File: src/rtl/touch_spi_reader.sv
`default_nettype none
// +-----------------------------------------------------------------------------+
// | touch_spi_reader                                                             |
// | Polls an XPT2046-style touch controller over SPI mode 0, debounces pen-down. |
// | Revision: 1.0                                                                |
// +-----------------------------------------------------------------------------+
module touch_spi_reader #(
    parameter int CLK_DIV     = 25,
    parameter int SAMPLE_GAP  = 50000,
    parameter int PRESS_COUNT = 3
) (
    input  logic        clk,
    input  logic        rst_n,
    input  logic        penirq_n,
    input  logic        spi_miso,
    output logic        spi_sclk,
    output logic        spi_mosi,
    output logic        spi_cs_n,
    output logic [11:0] x_touch,
    output logic [11:0] y_touch,
    output logic        active,
    output logic        sample_valid
);

    localparam int c_gap_max = (SAMPLE_GAP > 2 * CLK_DIV) ? SAMPLE_GAP : 2 * CLK_DIV;
    localparam int c_tw      = $clog2(c_gap_max + 1);
    localparam int c_dw      = $clog2(CLK_DIV);
    localparam int c_pw      = $clog2(PRESS_COUNT + 1);

    localparam logic [c_tw-1:0] c_gap_last   = c_tw'(SAMPLE_GAP - 1);
    localparam logic [c_tw-1:0] c_csgap_last = c_tw'(2 * CLK_DIV - 1);
    localparam logic [c_dw-1:0] c_div_last   = c_dw'(CLK_DIV - 1);
    localparam logic [c_pw-1:0] c_press_full = c_pw'(PRESS_COUNT);
    localparam logic [5:0]      c_half_last  = 6'd48;
    localparam logic [5:0]      c_half_d11   = 6'd19;
    localparam logic [5:0]      c_half_d0    = 6'd41;
    localparam logic [7:0]      c_cmd_x      = 8'hD0;
    localparam logic [7:0]      c_cmd_y      = 8'h90;

    typedef enum logic [2:0] {
        ST_GAP    = 3'd0,
        ST_XFER_X = 3'd1,
        ST_CSGAP  = 3'd2,
        ST_XFER_Y = 3'd3,
        ST_CHECK  = 3'd4
    } state_t;

    state_t           state_q, state_d;
    logic [c_tw-1:0]  timer_q, timer_d;
    logic [c_dw-1:0]  div_q, div_d;
    logic [5:0]       half_q, half_d;
    logic [11:0]      shreg_q, shreg_d;
    logic [11:0]      x_raw_q, x_raw_d;
    logic [c_pw-1:0]  press_q, press_d;
    logic [11:0]      x_touch_q, x_touch_d;
    logic [11:0]      y_touch_q, y_touch_d;
    logic             active_q, active_d;
    logic             sample_valid_q, sample_valid_d;
    logic             sclk_q, sclk_d;
    logic             mosi_q, mosi_d;
    logic             cs_n_q, cs_n_d;

    logic             pen_meta_q, pen_sync_q;
    logic             miso_meta_q, miso_sync_q;

    logic             w_pen_down;
    logic [c_pw-1:0]  w_press_inc;
    logic             w_in_xfer;
    logic [7:0]       w_cmd;

    always_ff @(posedge clk or negedge rst_n) begin
        if (!rst_n) begin
            pen_meta_q  <= 1'b1;
            pen_sync_q  <= 1'b1;
            miso_meta_q <= 1'b0;
            miso_sync_q <= 1'b0;
        end else begin
            pen_meta_q  <= penirq_n;
            pen_sync_q  <= pen_meta_q;
            miso_meta_q <= spi_miso;
            miso_sync_q <= miso_meta_q;
        end
    end

    assign w_pen_down  = ~pen_sync_q;
    assign w_press_inc = (press_q == c_press_full) ? press_q : press_q + c_pw'(1);

    always_comb begin
        state_d        = state_q;
        timer_d        = timer_q;
        div_d          = div_q;
        half_d         = half_q;
        shreg_d        = shreg_q;
        x_raw_d        = x_raw_q;
        press_d        = press_q;
        x_touch_d      = x_touch_q;
        y_touch_d      = y_touch_q;
        active_d       = active_q;
        sample_valid_d = 1'b0;

        case (state_q)
            ST_GAP: begin
                if (timer_q == c_gap_last) begin
                    timer_d = '0;
                    if (w_pen_down) begin
                        state_d = ST_XFER_X;
                    end else begin
                        press_d  = '0;
                        active_d = 1'b0;
                    end
                end else begin
                    timer_d = timer_q + c_tw'(1);
                end
            end

            ST_XFER_X, ST_XFER_Y: begin
                // Sample one clock into the high phase so the synchroniser has settled.
                if (half_q[0] && (div_q == '0) && (half_q >= c_half_d11) && (half_q <= c_half_d0)) begin
                    shreg_d = {shreg_q[10:0], miso_sync_q};
                end
                if (div_q == c_div_last) begin
                    div_d = '0;
                    if (half_q == c_half_last) begin
                        half_d = '0;
                        if (state_q == ST_XFER_X) begin
                            x_raw_d = shreg_q;
                            state_d = ST_CSGAP;
                        end else begin
                            state_d = ST_CHECK;
                        end
                    end else begin
                        half_d = half_q + 6'd1;
                    end
                end else begin
                    div_d = div_q + c_dw'(1);
                end
            end

            ST_CSGAP: begin
                if (timer_q == c_csgap_last) begin
                    timer_d = '0;
                    state_d = ST_XFER_Y;
                end else begin
                    timer_d = timer_q + c_tw'(1);
                end
            end

            ST_CHECK: begin
                state_d = ST_GAP;
                if (!w_pen_down) begin
                    press_d  = '0;
                    active_d = 1'b0;
                end else begin
                    press_d = w_press_inc;
                    if (w_press_inc == c_press_full) begin
                        x_touch_d      = x_raw_q;
                        y_touch_d      = shreg_q;
                        active_d       = 1'b1;
                        sample_valid_d = 1'b1;
                    end
                end
            end

            default: state_d = ST_GAP;
        endcase

        // SPI pins are registered from the next-state view so they stay glitch-free.
        w_in_xfer = (state_d == ST_XFER_X) || (state_d == ST_XFER_Y);
        w_cmd     = (state_d == ST_XFER_X) ? c_cmd_x : c_cmd_y;
        sclk_d    = w_in_xfer && half_d[0];
        cs_n_d    = ~w_in_xfer;
        mosi_d    = w_in_xfer && (half_d < 6'd16) && w_cmd[3'd7 - half_d[3:1]];
    end

    always_ff @(posedge clk or negedge rst_n) begin
        if (!rst_n) begin
            state_q        <= ST_GAP;
            timer_q        <= '0;
            div_q          <= '0;
            half_q         <= '0;
            shreg_q        <= '0;
            x_raw_q        <= '0;
            press_q        <= '0;
            x_touch_q      <= '0;
            y_touch_q      <= '0;
            active_q       <= 1'b0;
            sample_valid_q <= 1'b0;
            sclk_q         <= 1'b0;
            mosi_q         <= 1'b0;
            cs_n_q         <= 1'b1;
        end else begin
            state_q        <= state_d;
            timer_q        <= timer_d;
            div_q          <= div_d;
            half_q         <= half_d;
            shreg_q        <= shreg_d;
            x_raw_q        <= x_raw_d;
            press_q        <= press_d;
            x_touch_q      <= x_touch_d;
            y_touch_q      <= y_touch_d;
            active_q       <= active_d;
            sample_valid_q <= sample_valid_d;
            sclk_q         <= sclk_d;
            mosi_q         <= mosi_d;
            cs_n_q         <= cs_n_d;
        end
    end

    assign spi_sclk     = sclk_q;
    assign spi_mosi     = mosi_q;
    assign spi_cs_n     = cs_n_q;
    assign x_touch      = x_touch_q;
    assign y_touch      = y_touch_q;
    assign active       = active_q;
    assign sample_valid = sample_valid_q;

endmodule
`default_nettype wire

File: config.mk
export PLATFORM = ihp-sg13g2
export DESIGN_NAME = touch_spi_reader
export DESIGN_NICKNAME = d
export VERILOG_FILES = /design/src/rtl/touch_spi_reader.sv
export SDC_FILE = /design/constraint.sdc
export NUM_CORES = 1
export LEC_CHECK = 0
export BUFFER_PORTS_ARGS = -buffer_cell sg13g2_buf_2
export CELL_PAD_IN_SITES_DETAIL_PLACEMENT = 1
export CELL_PAD_IN_SITES_GLOBAL_PLACEMENT = 1
export CORE_MARGIN = 20
export CORE_UTILIZATION = 49
export CTS_CLUSTER_DIAMETER = 30
export DETAILED_ROUTE_END_ITERATION = 8
export GPL_ROUTABILITY_DRIVEN = 0
export PLACE_DENSITY_LB_ADDON = 0.1
export SETUP_SLACK_MARGIN = 0.4
export SLEW_MARGIN = 10
export SYNTH_ARGS = -nofsm -noshare
export SYNTH_HDL_FRONTEND = slang
export SYNTH_SLANG_ARGS = --single-unit
File: constraint.sdc
create_clock -name clk -period 1.59 [get_ports clk]
set_input_delay 0.318 -clock clk [delete_from_list [all_inputs] [get_ports clk]]
set_output_delay 0.318 -clock clk [all_outputs]
set_load 0.02 [all_outputs]
=== After elaboration in Yosys (flattened, before gate mapping) ===
Index checks and enable logic that the tools add are counted.

* Register bits after elaboration: 89
* Input bits: 4

* $add $sub $neg: 5
* Eq/ne operators: 15
* Mux-type cells: 30
* Reduce and logical (&&, ||, !) cells: 17
* $lt $le $gt $ge: 4
* Bitwise logic cells: 2

{| class="wikitable"
|+ Operators with widths
! kind !! number
|-
| $mux 16 || 2
|-
| $pmux 16 s2 || 1
|-
| $mux 3 || 6
|-
| $mux 6 || 3
|-
| $add 16x1->16 const B || 1
|-
| $eq 16x16->1 const B || 1
|-
| $eq 16x6->1 const B || 1
|-
| $eq 3x2->1 const B || 3
|-
| $pmux 3 s3 || 1
|-
| $mux 1 || 8
|-
| $mux 2 || 4
|-
| $reduce_and 4->1 || 2
|-
| $mux 7 || 1
|-
| $add 6x1->6 const B || 1
|-
| $eq 3x1->1 const B || 2
|-
| $eq 6x6->1 const B || 1
|-
| $ge 6x5->1 const B || 1
|-
| $le 6x6->1 const B || 1
|-
| $logic_and 1x1->1 || 6
|-
| $lt 6x5->1 const B || 1
|-
| $reduce_and 3->1 || 2
|-
| $add 5x1->5 const B || 1
|-
| $eq 5x5->1 const B || 1
|-
| $logic_not 5->1 || 1
|-
| 17 further kinds || 21
|}

=== Depth between registers and ports, before layout ===
Gate-level depths: netlist of the first run.

* Depth in word-level cells: 10
* Mapped depth: 7
* Mapped depth without buffers: 5

=== Worst setup path before layout of the first run ===
OpenSTA, ideal clock, no wires.

* Path kind: register to register
* Start point: register div_q[0]
* End point: register x_raw_q[10]
* Period minus slack after synthesis: 1290 ps
* Setup slack: 300 ps
* Arrival: 1168 ps
* Stages on the path, launching flop included: 8
* Setup time: 122 ps
* Cells stage by stage: dfrbpq_1 > or3_1 > buf_4 > nor3_1 > and2_1 > and2_1 > buf_8 > mux2_1

* Word-level cells in the longest chain between the ends: 2

{| class="wikitable"
|+ RTL lines
! what !! RTL line !! text
|-
| start: declaration || 50 || <nowiki>logic [c_dw-1:0] div_q, div_d;</nowiki>
|-
| start signal: assignment || 194 || <nowiki>div_q <= div_d;</nowiki>
|-
| $eq 5x5->1 || 121 || <nowiki>if (div_q == c_div_last) begin</nowiki>
|-
| $reduce_and 4->1 (no line) || -- ||
|-
| end signal: assignment || 197 || <nowiki>x_raw_q <= x_raw_d;</nowiki>
|-
| end: declaration || 53 || <nowiki>logic [11:0] x_raw_q, x_raw_d;</nowiki>
|}

No other way between the ends.
A chain may end at the register's enable or synchronous reset.

=== Final worst setup path of the first run ===
* Start point: register div_q[2]
* End point: register mosi_q, in the netlist spi_mosi

* Word-level cells in the longest chain between the ends: 8

{| class="wikitable"
|+ RTL lines
! what !! RTL line !! text
|-
| $eq 5x5->1 (*) || 121 ||
|-
| $mux 3 || 121 ||
|-
| $pmux 3 s3 || 101 || <nowiki>case (state_q)</nowiki>
|-
| $eq 3x1->1 || 168, 169 ||
|-
| $mux 7 || 169 || <nowiki>w_cmd = (state_d == ST_XFER_X) ? c_cmd_x : c_cmd_y;</nowiki>
|-
| $bmux 1 s3 || 172 || <nowiki>mosi_d = w_in_xfer && (half_d < 6'd16) && w_cmd[3'd7 - half_d[3:1]];</nowiki>
|-
| $mux 1 (not written as such) || 172 ||
|-
| $logic_and 1x1->1 (*) || 172 ||
|-
| named net mosi_d || 60 || <nowiki>logic mosi_q, mosi_d;</nowiki>
|-
| end signal: assignment || 204 || <nowiki>mosi_q <= mosi_d;</nowiki>
|-
| end: declaration || 60 ||
|}

The timed path passes the listed nets; every way through them passes the cells marked *. The select of a mux whose other input is x is not followed.

==> metrics.md, run 1 <==
| Metric | Value |
|---|---|
| Status | `finished, violations left` |
| Failing checks | `max-fanout violations` |
| Flop pwr share | `68.9%` |
| Worst Path Required | `1.79 ns` |
| Post-Place Cells | `360` |
| Slew headroom | `about nine tenths` |
| Clock Latency Late Sink | `0.33 ns` |
| Setup TNS | `0 ns` |
| Flops & latches, synth | `89` |
| Clock power share | `30.1%` |
| Ports | `33` |
| Sw power | `580 uW` |
| PortBufs | `32` |
| CTS HTree Levels | `4` |
| CTS tree | `done` |
| R2r startpoint | `div_q[2]$_DFFE_PN0P_` |
| Max FO, Critical Path | `5` |
| CP Class | `reg -> reg` |
| CP Capture Type | `flip-flop` |
| Die Ht | `around 160 um` |
| Peak supply drop | `5040 uV` |
| Global route overflow | `0` |
| Tmin final | `about 1.3 ns` |
| Share of cells above drive strength 1 | `23.2%` |
| Worst Hold Launch | `spi_miso` |
| N_taps | `0` |
| Antenna-violating nets left | `0` |
| Period utilization | `around four fifths` |
| Vias per inst | `5.91` |
| Bufs on Longest Clock Path | `2` |
| Most numerous cell in the Yosys netlist | `dfrbpq_1` |
| Maximum number of pins on one net before global-route repair | `17` |
| HP Class | `in -> reg` |
| Fin Clk Skew | `~0.0037 ns` |
| Pint | `3800 uW` |
| Die ar. | `25,200 um2` |
| Pwr per Cell Area | `between 500 and 600 nW/um2` |
| Library cells used by synthesis | `33` |
| First-pass GRT wire length | `around 18,000 um` |
| Leading area contributor after synthesis | `dfrbpq_1` |
| TritonRoute pass-1 iters | `4` |
| Ant. Diodes | `0` |
| Lkg Pwr | `~0.34 uW` |
| Sequential area share after synthesis | `63.0%` |
| GR Util All Layers | `6.06%` |
| Syn_nets | `310` |
| Antenna violations before repair | `0` |
| Final HPWL DP | `7590 um` |
| Routed via count | `around 2.5k` |
| DRT iter0 DRCs | `92` |
| Max-fanout violation count | `1` |
| FF+latch area | `around 4400 um2` |
| Initial Utilization | `51.5%` |
| Final Hold Slack | `0.0698 ns` |
| Average size of a mapped cell | `roughly 23 um2` |
| Multi-input gate area | `about 2500 um2` |
| Fin. Hold Viols | `0` |
| Synthesis-to-layout area growth | `19.3%` |
| Final setup fails | `0` |
| Worst slew pin tran | `0.275 ns` |
| CTS Buf Count | `17` |
| Fmax | `787 MHz` |
| # fillers | `783` |
| Comb power frac | `0.9%` |
| Row cnt | `30` |
| Die width | `159 um` |
| Routed WL per cell | `approximately 26 um` |
| Register-to-Register Setup Slack | `0.32 ns` |
| Crit start category | `flip-flop` |
| Core area | `13,400 um2` |
| Clk sinks | `slightly below 90` |
| Reg clk slew, reported paths | `0.03 ns` |
| Warnings from Yosys | `1` |
| Max-slew violation count | `0` |
| Post-cts hold buffer count | `0` |
| Non-filler cells, final | `422` |
| Max-cap check violation count | `0` |
| Switching share of power | `13.2%` |
| Post-synth top cells | `dfrbpq_1 (89), mux2_1 (51), nor2_1 (20)` |
| Crit path DAT | `1.47 ns` |
| Via count of the first global-routing pass | `2,753` |
| Synth Cell Area | `approximately 7000 um2` |
| Drt drc | `0` |
| Routed WL | `10,900 um` |
| Most used flip-flop cell after synthesis | `dfrbpq_1` |
| Gate Count Post-Synth | `306` |
| CTS root buffer | `buf_4` |
| Yosys top cell area share | `63.0%` |
| Setup crit start | `div_q[2]$_DFFE_PN0P_` |
| Nets | `421` |
| RSZ-0062 raised after global routing | `true` |
| Most area-consuming cells after synthesis | `dfrbpq_1 (63%), mux2_1 (13%), xnor2_1 (3.4%)` |
## power groups by stage
stage | clock network [uW] | registers (uW) | logic [uW]
3_3_place_gp | 0 | 3050 | 41.8
3_5_place_dp | 0 | 3050 | 42.8
6_report | 1320 | 3020 | 41.6
2_1_floorplan | 0 | 3050 | 0.460
4_1_cts | 1350 | 3020 | 43.0
5_1_grt | 1440 | 3020 | 46.7
## sequential cells by signal, summed over array words and instances (netlist names), 2 cells and up
name,flops
shreg_q,12
state_q,3
half_q,6
x_raw_q,12
timer_q,16
press_q,2
x_touch,12
div_q,5
y_touch,12
## placed cells by master, fill, tap and decap left out, types with 3 or more instances in the layout
cell and n:
nand2_1 15, dfrbpq_1 77, nor3_1 8, xnor2_1 16, buf_2 39, buf_8 21, nand2_2 4, nand3_1 10
buf_1 55, nor2_1 17, nand4_1 6, nor4_2 5, xor2_1 6, a21oi_1 5, nor2_2 4, nand3b_1 3
and2_1 5, o21ai_1 8, inv_1 26, mux2_1 50, a22oi_1 3, a221oi_1 3, nor3_2 3, dfrbpq_2 12
## through the flow
step           setup WS (ns)  utilization [%]  total power [uW]  instance area (um2)
2_1_floorplan          0.350                -              3050                 6940
3_3_place_gp           0.231             54.9              3090                 7380
3_5_place_dp           0.181             54.9              3090                 7380
4_1_cts                0.354             59.7              4410                 8030
5_1_grt                0.235             61.4              4500                 8260
6_report               0.320             61.4              4380                 8260
## layer usage
metal	vias up	routed length (um)	track usage, %
Metal1	1371	-	-
Metal2	1109	6170	15.5
Metal3	14	4670	9.42
Metal4	0	73	0
Metal5	-	0	0
## final cells by class
class	instances	area share, %
flip-flops and latches	89	53.1
multi-input cells	190	29.8
repair buffers	100	10.7
clock buffers	17	4.75
inverters	19	1.25
clock inverters	7	0.461
## worst paths after layout
path	endpoint	cells after the start
max	spi_mosi$_DFF_PN0_	6
min	miso_meta_q$_DFF_PN0_	1
max reg2reg	spi_mosi$_DFF_PN0_	6
min reg2reg	pen_sync_q$_DFF_PN1_	0
max in group asynchronous	x_raw_q[10]$_DFFE_PN0P_	3
min in group asynchronous	half_q[2]$_DFF_PN0_	1
## logic make-up after synthesis
| family | after synthesis | synth area share, % |
|---|---|---|
| AO/OA/AOI/OAI | 20 | 2.99 |
| XOR/XNOR | 22 | 4.61 |
| multiplexers | 51 | 13.4 |
| flip-flops | 89 | 63.0 |
| buffers and inverters | 27 | 2.75 |
| AND/OR/NAND/NOR | 97 | 13.3 |
## repair_timing
action / CTS / global route
setup buffers: 18 / 20
resized for setup: 18 / 18
hold endpoints to repair: 0 / 0
pin swaps: 13 / 16
setup endpoints to repair: 58 / 64
## worst max-delay path: stages, from the launching register on
cell,delay (ns)
dfrbpq_2,0.19
or3_2,0.22
buf_1,0.09
nor4_2,0.14
mux2_2,0.23
a221oi_1,0.16
a221oi_1,0.11
Note: power is estimated with default switching activity, not from simulation.
==> run 2, diff against run 1 <==
--- a/config.mk
+++ b/config.mk
@@ -9,7 +9,7 @@
 export CELL_PAD_IN_SITES_DETAIL_PLACEMENT = 1
 export CELL_PAD_IN_SITES_GLOBAL_PLACEMENT = 1
 export CORE_MARGIN = 20
-export CORE_UTILIZATION = 49
+export CORE_UTILIZATION = 45
 export CTS_CLUSTER_DIAMETER = 30
 export DETAILED_ROUTE_END_ITERATION = 8
 export GPL_ROUTABILITY_DRIVEN = 0
==> constraint.sdc (replaced) <==
create_clock -name clk -period 1.16 [get_ports clk]
set_input_delay 0.232 -clock clk [delete_from_list [all_inputs] [get_ports clk]]
set_output_delay 0.232 -clock clk [all_outputs]
set_load 0.02 [all_outputs]
==> metrics.md, run 2 (synthesis gave the netlist of run 1 again) <==
| Metric | Value |
|---|---|
| TritonRoute pass-1 iters | `4` |
| Worst Path Required | `about 1.4 ns` |
| Clock Latency Late Sink | `0.34 ns` |
| Core area | `15,000 um2` |
| RSZ-0062 raised after global routing | `true` |
| Pwr per Cell Area | `640 nW/um2` |
| Max-cap check violation count | `0` |
| Antenna-violating nets left | `0` |
| Crit start category | `flip-flop` |
| Final instance area | `9670 um2` |
| Worst path slowest cell | `dfrbpq_2` |
| GR Util All Layers | `7.04%` |
| Maximum number of pins on one net before global-route repair | `17` |
| Status | `finished, violations left` |
| CP Class | `reg -> reg` |
| Clk sinks | `~90` |
| Synthesis-to-layout area growth | `39.8%` |
| Drt drc | `0` |
| Cell depth of the worst flop-to-flop path | `8` |
| Routed WL per cell | `27.4 um` |
| Die ar. | `26,900 um2` |
| WL Metal2 | `8290 um` |
| First-pass GRT wire length | `about 21,000 um` |
| Fin. Hold Viols | `0` |
| Ant. Diodes | `0` |
| Vias per inst | `5.66` |
| Row cnt | `32` |
| CTS Buf Count | `17` |
| Commonest non-fill, non-tap cell in the layout | `buf_1` |
| Worst slew pin tran | `0.248 ns` |
| Fmax | `836 MHz` |
| Cell Area, Placed | `7790 um2` |
| Max-fanout violation count | `1` |
| Worst R2R End | `spi_sclk$_DFF_PN0_` |
| Share of cells above drive strength 1 | `34.8%` |
| Failing checks | `max-fanout violations, negative setup slack` |
| Bufs on Longest Clock Path | `2` |
| WL Metal4 | `183 um` |
| Reg with most FFs | `timer_q` |
| Most frequent cells in the layout | `buf_1 (99), buf_8 (60), mux2_1 (51), dfrbpq_1 (49), dfrbpq_2 (40)` |
| CP Cell Sequence | `buf_1, buf_8, nor2_2, nand2_1, nor4_2, a221oi_1, buf_4, nor2b_1` |
| Metal3 Routed Length | `5210 um` |
| CTS tree | `done` |
| Via count of the first global-routing pass | `3,023` |
| # fillers | `853` |
| Reg clk slew, reported paths | `0.04 ns` |
| Busiest grt layer | `Metal2` |
| Period utilization | `103%` |
| Slowest stage delay, CP | `roughly 0.2 ns` |
| CTS HTree Levels | `4` |
| CTS root buffer | `buf_4` |
| Crit path DAT | `1.41 ns` |
| Register-to-Register Setup Slack | `-0.04 ns` |
| Routed WL | `about 14,000 um` |
| Die width | `164 um` |
| DRT iter0 DRCs | `99` |
| Max reg flops | `16` |
| Fin Clk Skew | `0.00583 ns` |
| Max-slew violation count | `0` |
| R2r startpoint | `state_q[2]$_DFF_PN0_` |
| GR Layer Usage Metal3 | `9.85%` |
| Tmin final | `around 1.2 ns` |
| Setup TNS | `-0.221 ns` |
| Routed via count | `~2.8k` |
| Nets | `between 400 and 500` |
| Initial Utilization | `46.2%` |
| Setup WS post-layout | `-0.0366 ns` |
| Metal2 Usage GRT | `between 10% and 20%` |
| Lkg Pwr | `0.370 uW` |
| Slew headroom | `90.1%` |
| Antenna violations before repair | `0` |
| Final setup fails | `14` |
| Max FO, Critical Path | `5` |
| Grt Metal4 use | `0%` |
| Global route overflow | `0` |
| Peak supply drop | `16,400 uV` |
| N_taps | `0` |
| CP Capture Type | `flip-flop` |
| Ports | `33` |
| PortBufs | `32` |
| HP Class | `in -> async` |
| Final HPWL DP | `8140 um` |
| Die Ht | `164 um` |
-- run 2: worst max-delay path by stage --
stage | start | end | slack, ns | cells after the start
floorplan | div_q[0]$_DFFE_PN0P_ | spi_mosi$_DFF_PN0_ | -0.08 | 6
global placement | div_q[0]$_DFFE_PN0P_ | spi_mosi$_DFF_PN0_ | -0.02 | 6
detailed placement | div_q[0]$_DFFE_PN0P_ | spi_mosi$_DFF_PN0_ | -0.05 | 6
CTS | div_q[1]$_DFFE_PN0P_ | shreg_q[11]$_DFFE_PN0P_ | -0.003 | 5
global route | div_q[4]$_DFFE_PN0P_ | spi_mosi$_DFF_PN0_ | -0.10 | 5
finish | state_q[2]$_DFF_PN0_ | spi_sclk$_DFF_PN0_ | -0.04 | 8
-- run 2: what timing repair did --
item | 4_1_cts | 5_1_grt
pin swaps | 20 | 12
setup buffers | 48 | 22
gates resized for setup | 105 | 18
endpoints found under the setup margin | 112 | 113
hold endpoints to repair | 2 | 0
hold buffers | 2 | 0
-- run 2: worst max-delay path: cells and delay by family, from the launching register on --
kind                   cells  cell delay (ns)
DFF                        1             0.20
buffers and inverters      3             0.28
and+or+nand+nor            4             0.42
AOI/OAI and AO/OA          1             0.17
-- run 2: final cells by class --
class	instances	area [um2]	area share (%)
Sequential cell	89	4430	45.8
Multi-Input combinational cell	190	2520	26.1
Timing Repair Buffer	171	2120	21.9
Clock buffer	24	443	4.58
Clock inverter	7	38.1	0.394
Inverter	19	116	1.20
-- run 2: metal layers --
metal   up-vias  share of wire [%]
Metal1     1520                  -
Metal2     1274                 61
Metal3       38                 38
Metal4        0                1.3
Metal5        -                  0
-- run 2: power breakdown --
group | switching, uW | internal [uW] | total, uW
registers | 2.63 | 4140 | 4140
logic | 45.1 | 22.0 | 67.1
clock network | 857 | 1130 | 1980
total | 904 | 5290 | 6190
-- run 2: metrics by stage --
step                instances  power (uW)  hold WS, ns  worst slack, ns  utilization, %
finish                    500        6190        0.145          -0.0366            64.6
CTS                       478        6200        0.145         -0.00342            62.9
floorplan                 306        4180        0.184          -0.0764               -
detailed placement        397        4240        0.186          -0.0510            52.0
global route              500        6370        0.125           -0.101            64.6
global placement          397        4240        0.185          -0.0208            52.0
==> run 3, diff against run 2 <==
--- a/config.mk
+++ b/config.mk
@@ -8,14 +8,12 @@
 export BUFFER_PORTS_ARGS = -buffer_cell sg13g2_buf_2
 export CELL_PAD_IN_SITES_DETAIL_PLACEMENT = 1
 export CELL_PAD_IN_SITES_GLOBAL_PLACEMENT = 1
-export CORE_MARGIN = 20
 export CORE_UTILIZATION = 45
 export CTS_CLUSTER_DIAMETER = 30
 export DETAILED_ROUTE_END_ITERATION = 8
 export GPL_ROUTABILITY_DRIVEN = 0
 export PLACE_DENSITY_LB_ADDON = 0.1
 export SETUP_SLACK_MARGIN = 0.4
-export SLEW_MARGIN = 10
 export SYNTH_ARGS = -nofsm -noshare
 export SYNTH_HDL_FRONTEND = slang
 export SYNTH_SLANG_ARGS = --single-unit
==> metrics.md, run 3 (synthesis gave the netlist of run 1 again) <==
| Metric | Value |
|---|---|
| Global route overflow | `0` |
| Fmax | `818 MHz` |
| Max-cap check violation count | `0` |
| Reg clk slew, reported paths | `0.04 ns` |
| CP Class | `reg -> reg` |
| Crit start category | `flip-flop` |
| Hold Path Sink | `miso_sync_q$_DFF_PN0_` |
| Clk sinks | `89` |
| Antenna-violating nets left | `0` |
| Hold path depth | `0` |
| CP Capture Type | `flip-flop` |
| Via count of the first global-routing pass | `2,964` |
| Max FO, Critical Path | `5` |
| Period utilization | `105%` |
| Worst slew pin tran | `0.251 ns` |
| Final setup fails | `27` |
| Status | `finished, violations left` |
| Die width | `159 um` |
| TritonRoute pass-1 iters | `4` |
| Util after Layout | `63.8%` |
| Total chip power | `6130 uW` |
| Share of cells above drive strength 1 | `31.4%` |
| CTS Buf Count | `17` |
| Nets | `between 400 and 500` |
| Worst Hold Launch | `miso_meta_q$_DFF_PN0_` |
| CTS root buffer | `buf_4` |
| Setup crit start | `div_q[0]$_DFFE_PN0P_` |
| Max reg flops | `16` |
| Core area | `~15,000 um2` |
| Fin. Hold Viols | `0` |
| PortBufs | `32` |
| Register-to-Register Setup Slack | `-0.06 ns` |
| Cell depth of the worst flop-to-flop path | `6` |
| Routed WL per cell | `25.0 um` |
| Initial Utilization | `46.4%` |
| Synthesis-to-layout area growth | `37.5%` |
| HP Class | `reg -> reg` |
| Reg with most FFs | `timer_q` |
| R2r startpoint | `div_q[0]$_DFFE_PN0P_` |
| Die Ht | `159 um` |
| Clock Latency Late Sink | `0.34 ns` |
| First-pass GRT wire length | `19,700 um` |
| Drt drc | `0` |
| Tmin final | `1.22 ns` |
| Vias per inst | `5.57` |
| # fillers | `869` |
| Most frequent cells in the layout | `buf_1 (105), buf_8 (54), mux2_1 (51), dfrbpq_1 (51), dfrbpq_2 (38)` |
| Worst Path Required | `1.36 ns` |
| Lkg Pwr | `between 0.3 and 0.4 uW` |
| Antenna violations before repair | `0` |
| Final Hold Slack | `0.192 ns` |
| Failing checks | `max-fanout violations, negative setup slack` |
| Pwr per Cell Area | `between 600 and 700 nW/um2` |
| CTS tree | `done` |
| Maximum number of pins on one net before global-route repair | `17` |
| RSZ-0062 raised after global routing | `true` |
| Commonest non-fill, non-tap cell in the layout | `buf_1` |
| Max-slew violation count | `0` |
| Peak supply drop | `10,900 uV` |
| GR Util All Layers | `6.79%` |
| Slew headroom | `90.0%` |
| Ant. Diodes | `0` |
| Die ar. | `25,300 um2` |
| Fin Clk Skew | `0.00510 ns` |
| DRT iter0 DRCs | `approximately 140` |
| Ports | `33` |
| Routed WL | `12,400 um` |
| Setup WS post-layout | `-0.0626 ns` |
| Row cnt | `32` |
| Worst R2R End | `spi_mosi$_DFF_PN0_` |
| Crit path DAT | `1.43 ns` |
| Bufs on Longest Clock Path | `2` |
| N_taps | `0` |
| Final HPWL DP | `~8000 um` |
| CTS HTree Levels | `4` |
| Routed via count | `2,769` |
| Max-fanout violation count | `1` |
==> run 3: repair_timing <==
| item | in CTS | in global routing |
|---|---|---|
| hold buffers | 2 | 0 |
| pin swaps | 17 | 16 |
| endpoints found under the hold margin | 2 | 0 |
| setup buffers | 41 | 27 |
| gates resized for setup | 91 | 17 |
| setup endpoints to repair | 111 | 112 |
==> run 3: critical path: stages, from the launching register on <==
cell,delay (ns)
dfrbpq_2,0.18
or3_2,0.22
buf_2,0.10
nor4_2,0.10
mux2_1,0.21
a221oi_1,0.17
a221oi_1,0.11
==> run 3: cell type report <==
class                      instances  area [um2]  share of cell area (%)
multi-input combinational        190        2500                    26.3
clock buffer                      25         450                    4.73
inverter                          19         111                    1.16
timing repair buffer             167        1990                    20.9
clock inverter                     7        38.1                   0.400
sequential                        89        4430                    46.5
==> run 3: stage by stage <==
stage / setup TNS, ns / area, um2 / instances / worst slack [ns]
2_1_floorplan: -0.124 / 7060 / 306 / -0.0764
3_3_place_gp: 0 / 7770 / 395 / 0.00321
3_5_place_dp: -0.271 / 7770 / 395 / -0.0817
4_1_cts: 0 / 9240 / 470 / 0.00625
5_1_grt: -3.54 / 9510 / 497 / -0.128
6_report: -1.05 / 9510 / 497 / -0.0626
==> run 3: report_power, final <==
part	total [uW]	internal [uW]	switching, uW
Combinational	66.6	21.6	44.9
Sequential	4140	4140	2.81
Clock	1920	1140	786
Total	6130	5300	833
==> run 3: layer usage <==
metal	part of all wire, %	wire, um	GRT usage, %	up-vias
Metal5	0	0	0	-
Metal3	39	4840	9.59	30
Metal1	-	-	-	1510
Metal2	60	7410	18.6	1229
Metal4	1.6	199	0.0888	0
==> run 3: how the worst max path moves through the flow <==
stage	end	slack [ns]
after floorplan	spi_mosi$_DFF_PN0_	-0.08
final	spi_mosi$_DFF_PN0_	-0.06
after CTS	shreg_q[0]$_DFFE_PN0P_	0.006
after detailed placement	spi_mosi$_DFF_PN0_	-0.08
after global routing	shreg_q[11]$_DFFE_PN0P_	-0.13
after global placement	spi_mosi$_DFF_PN0_	0.003
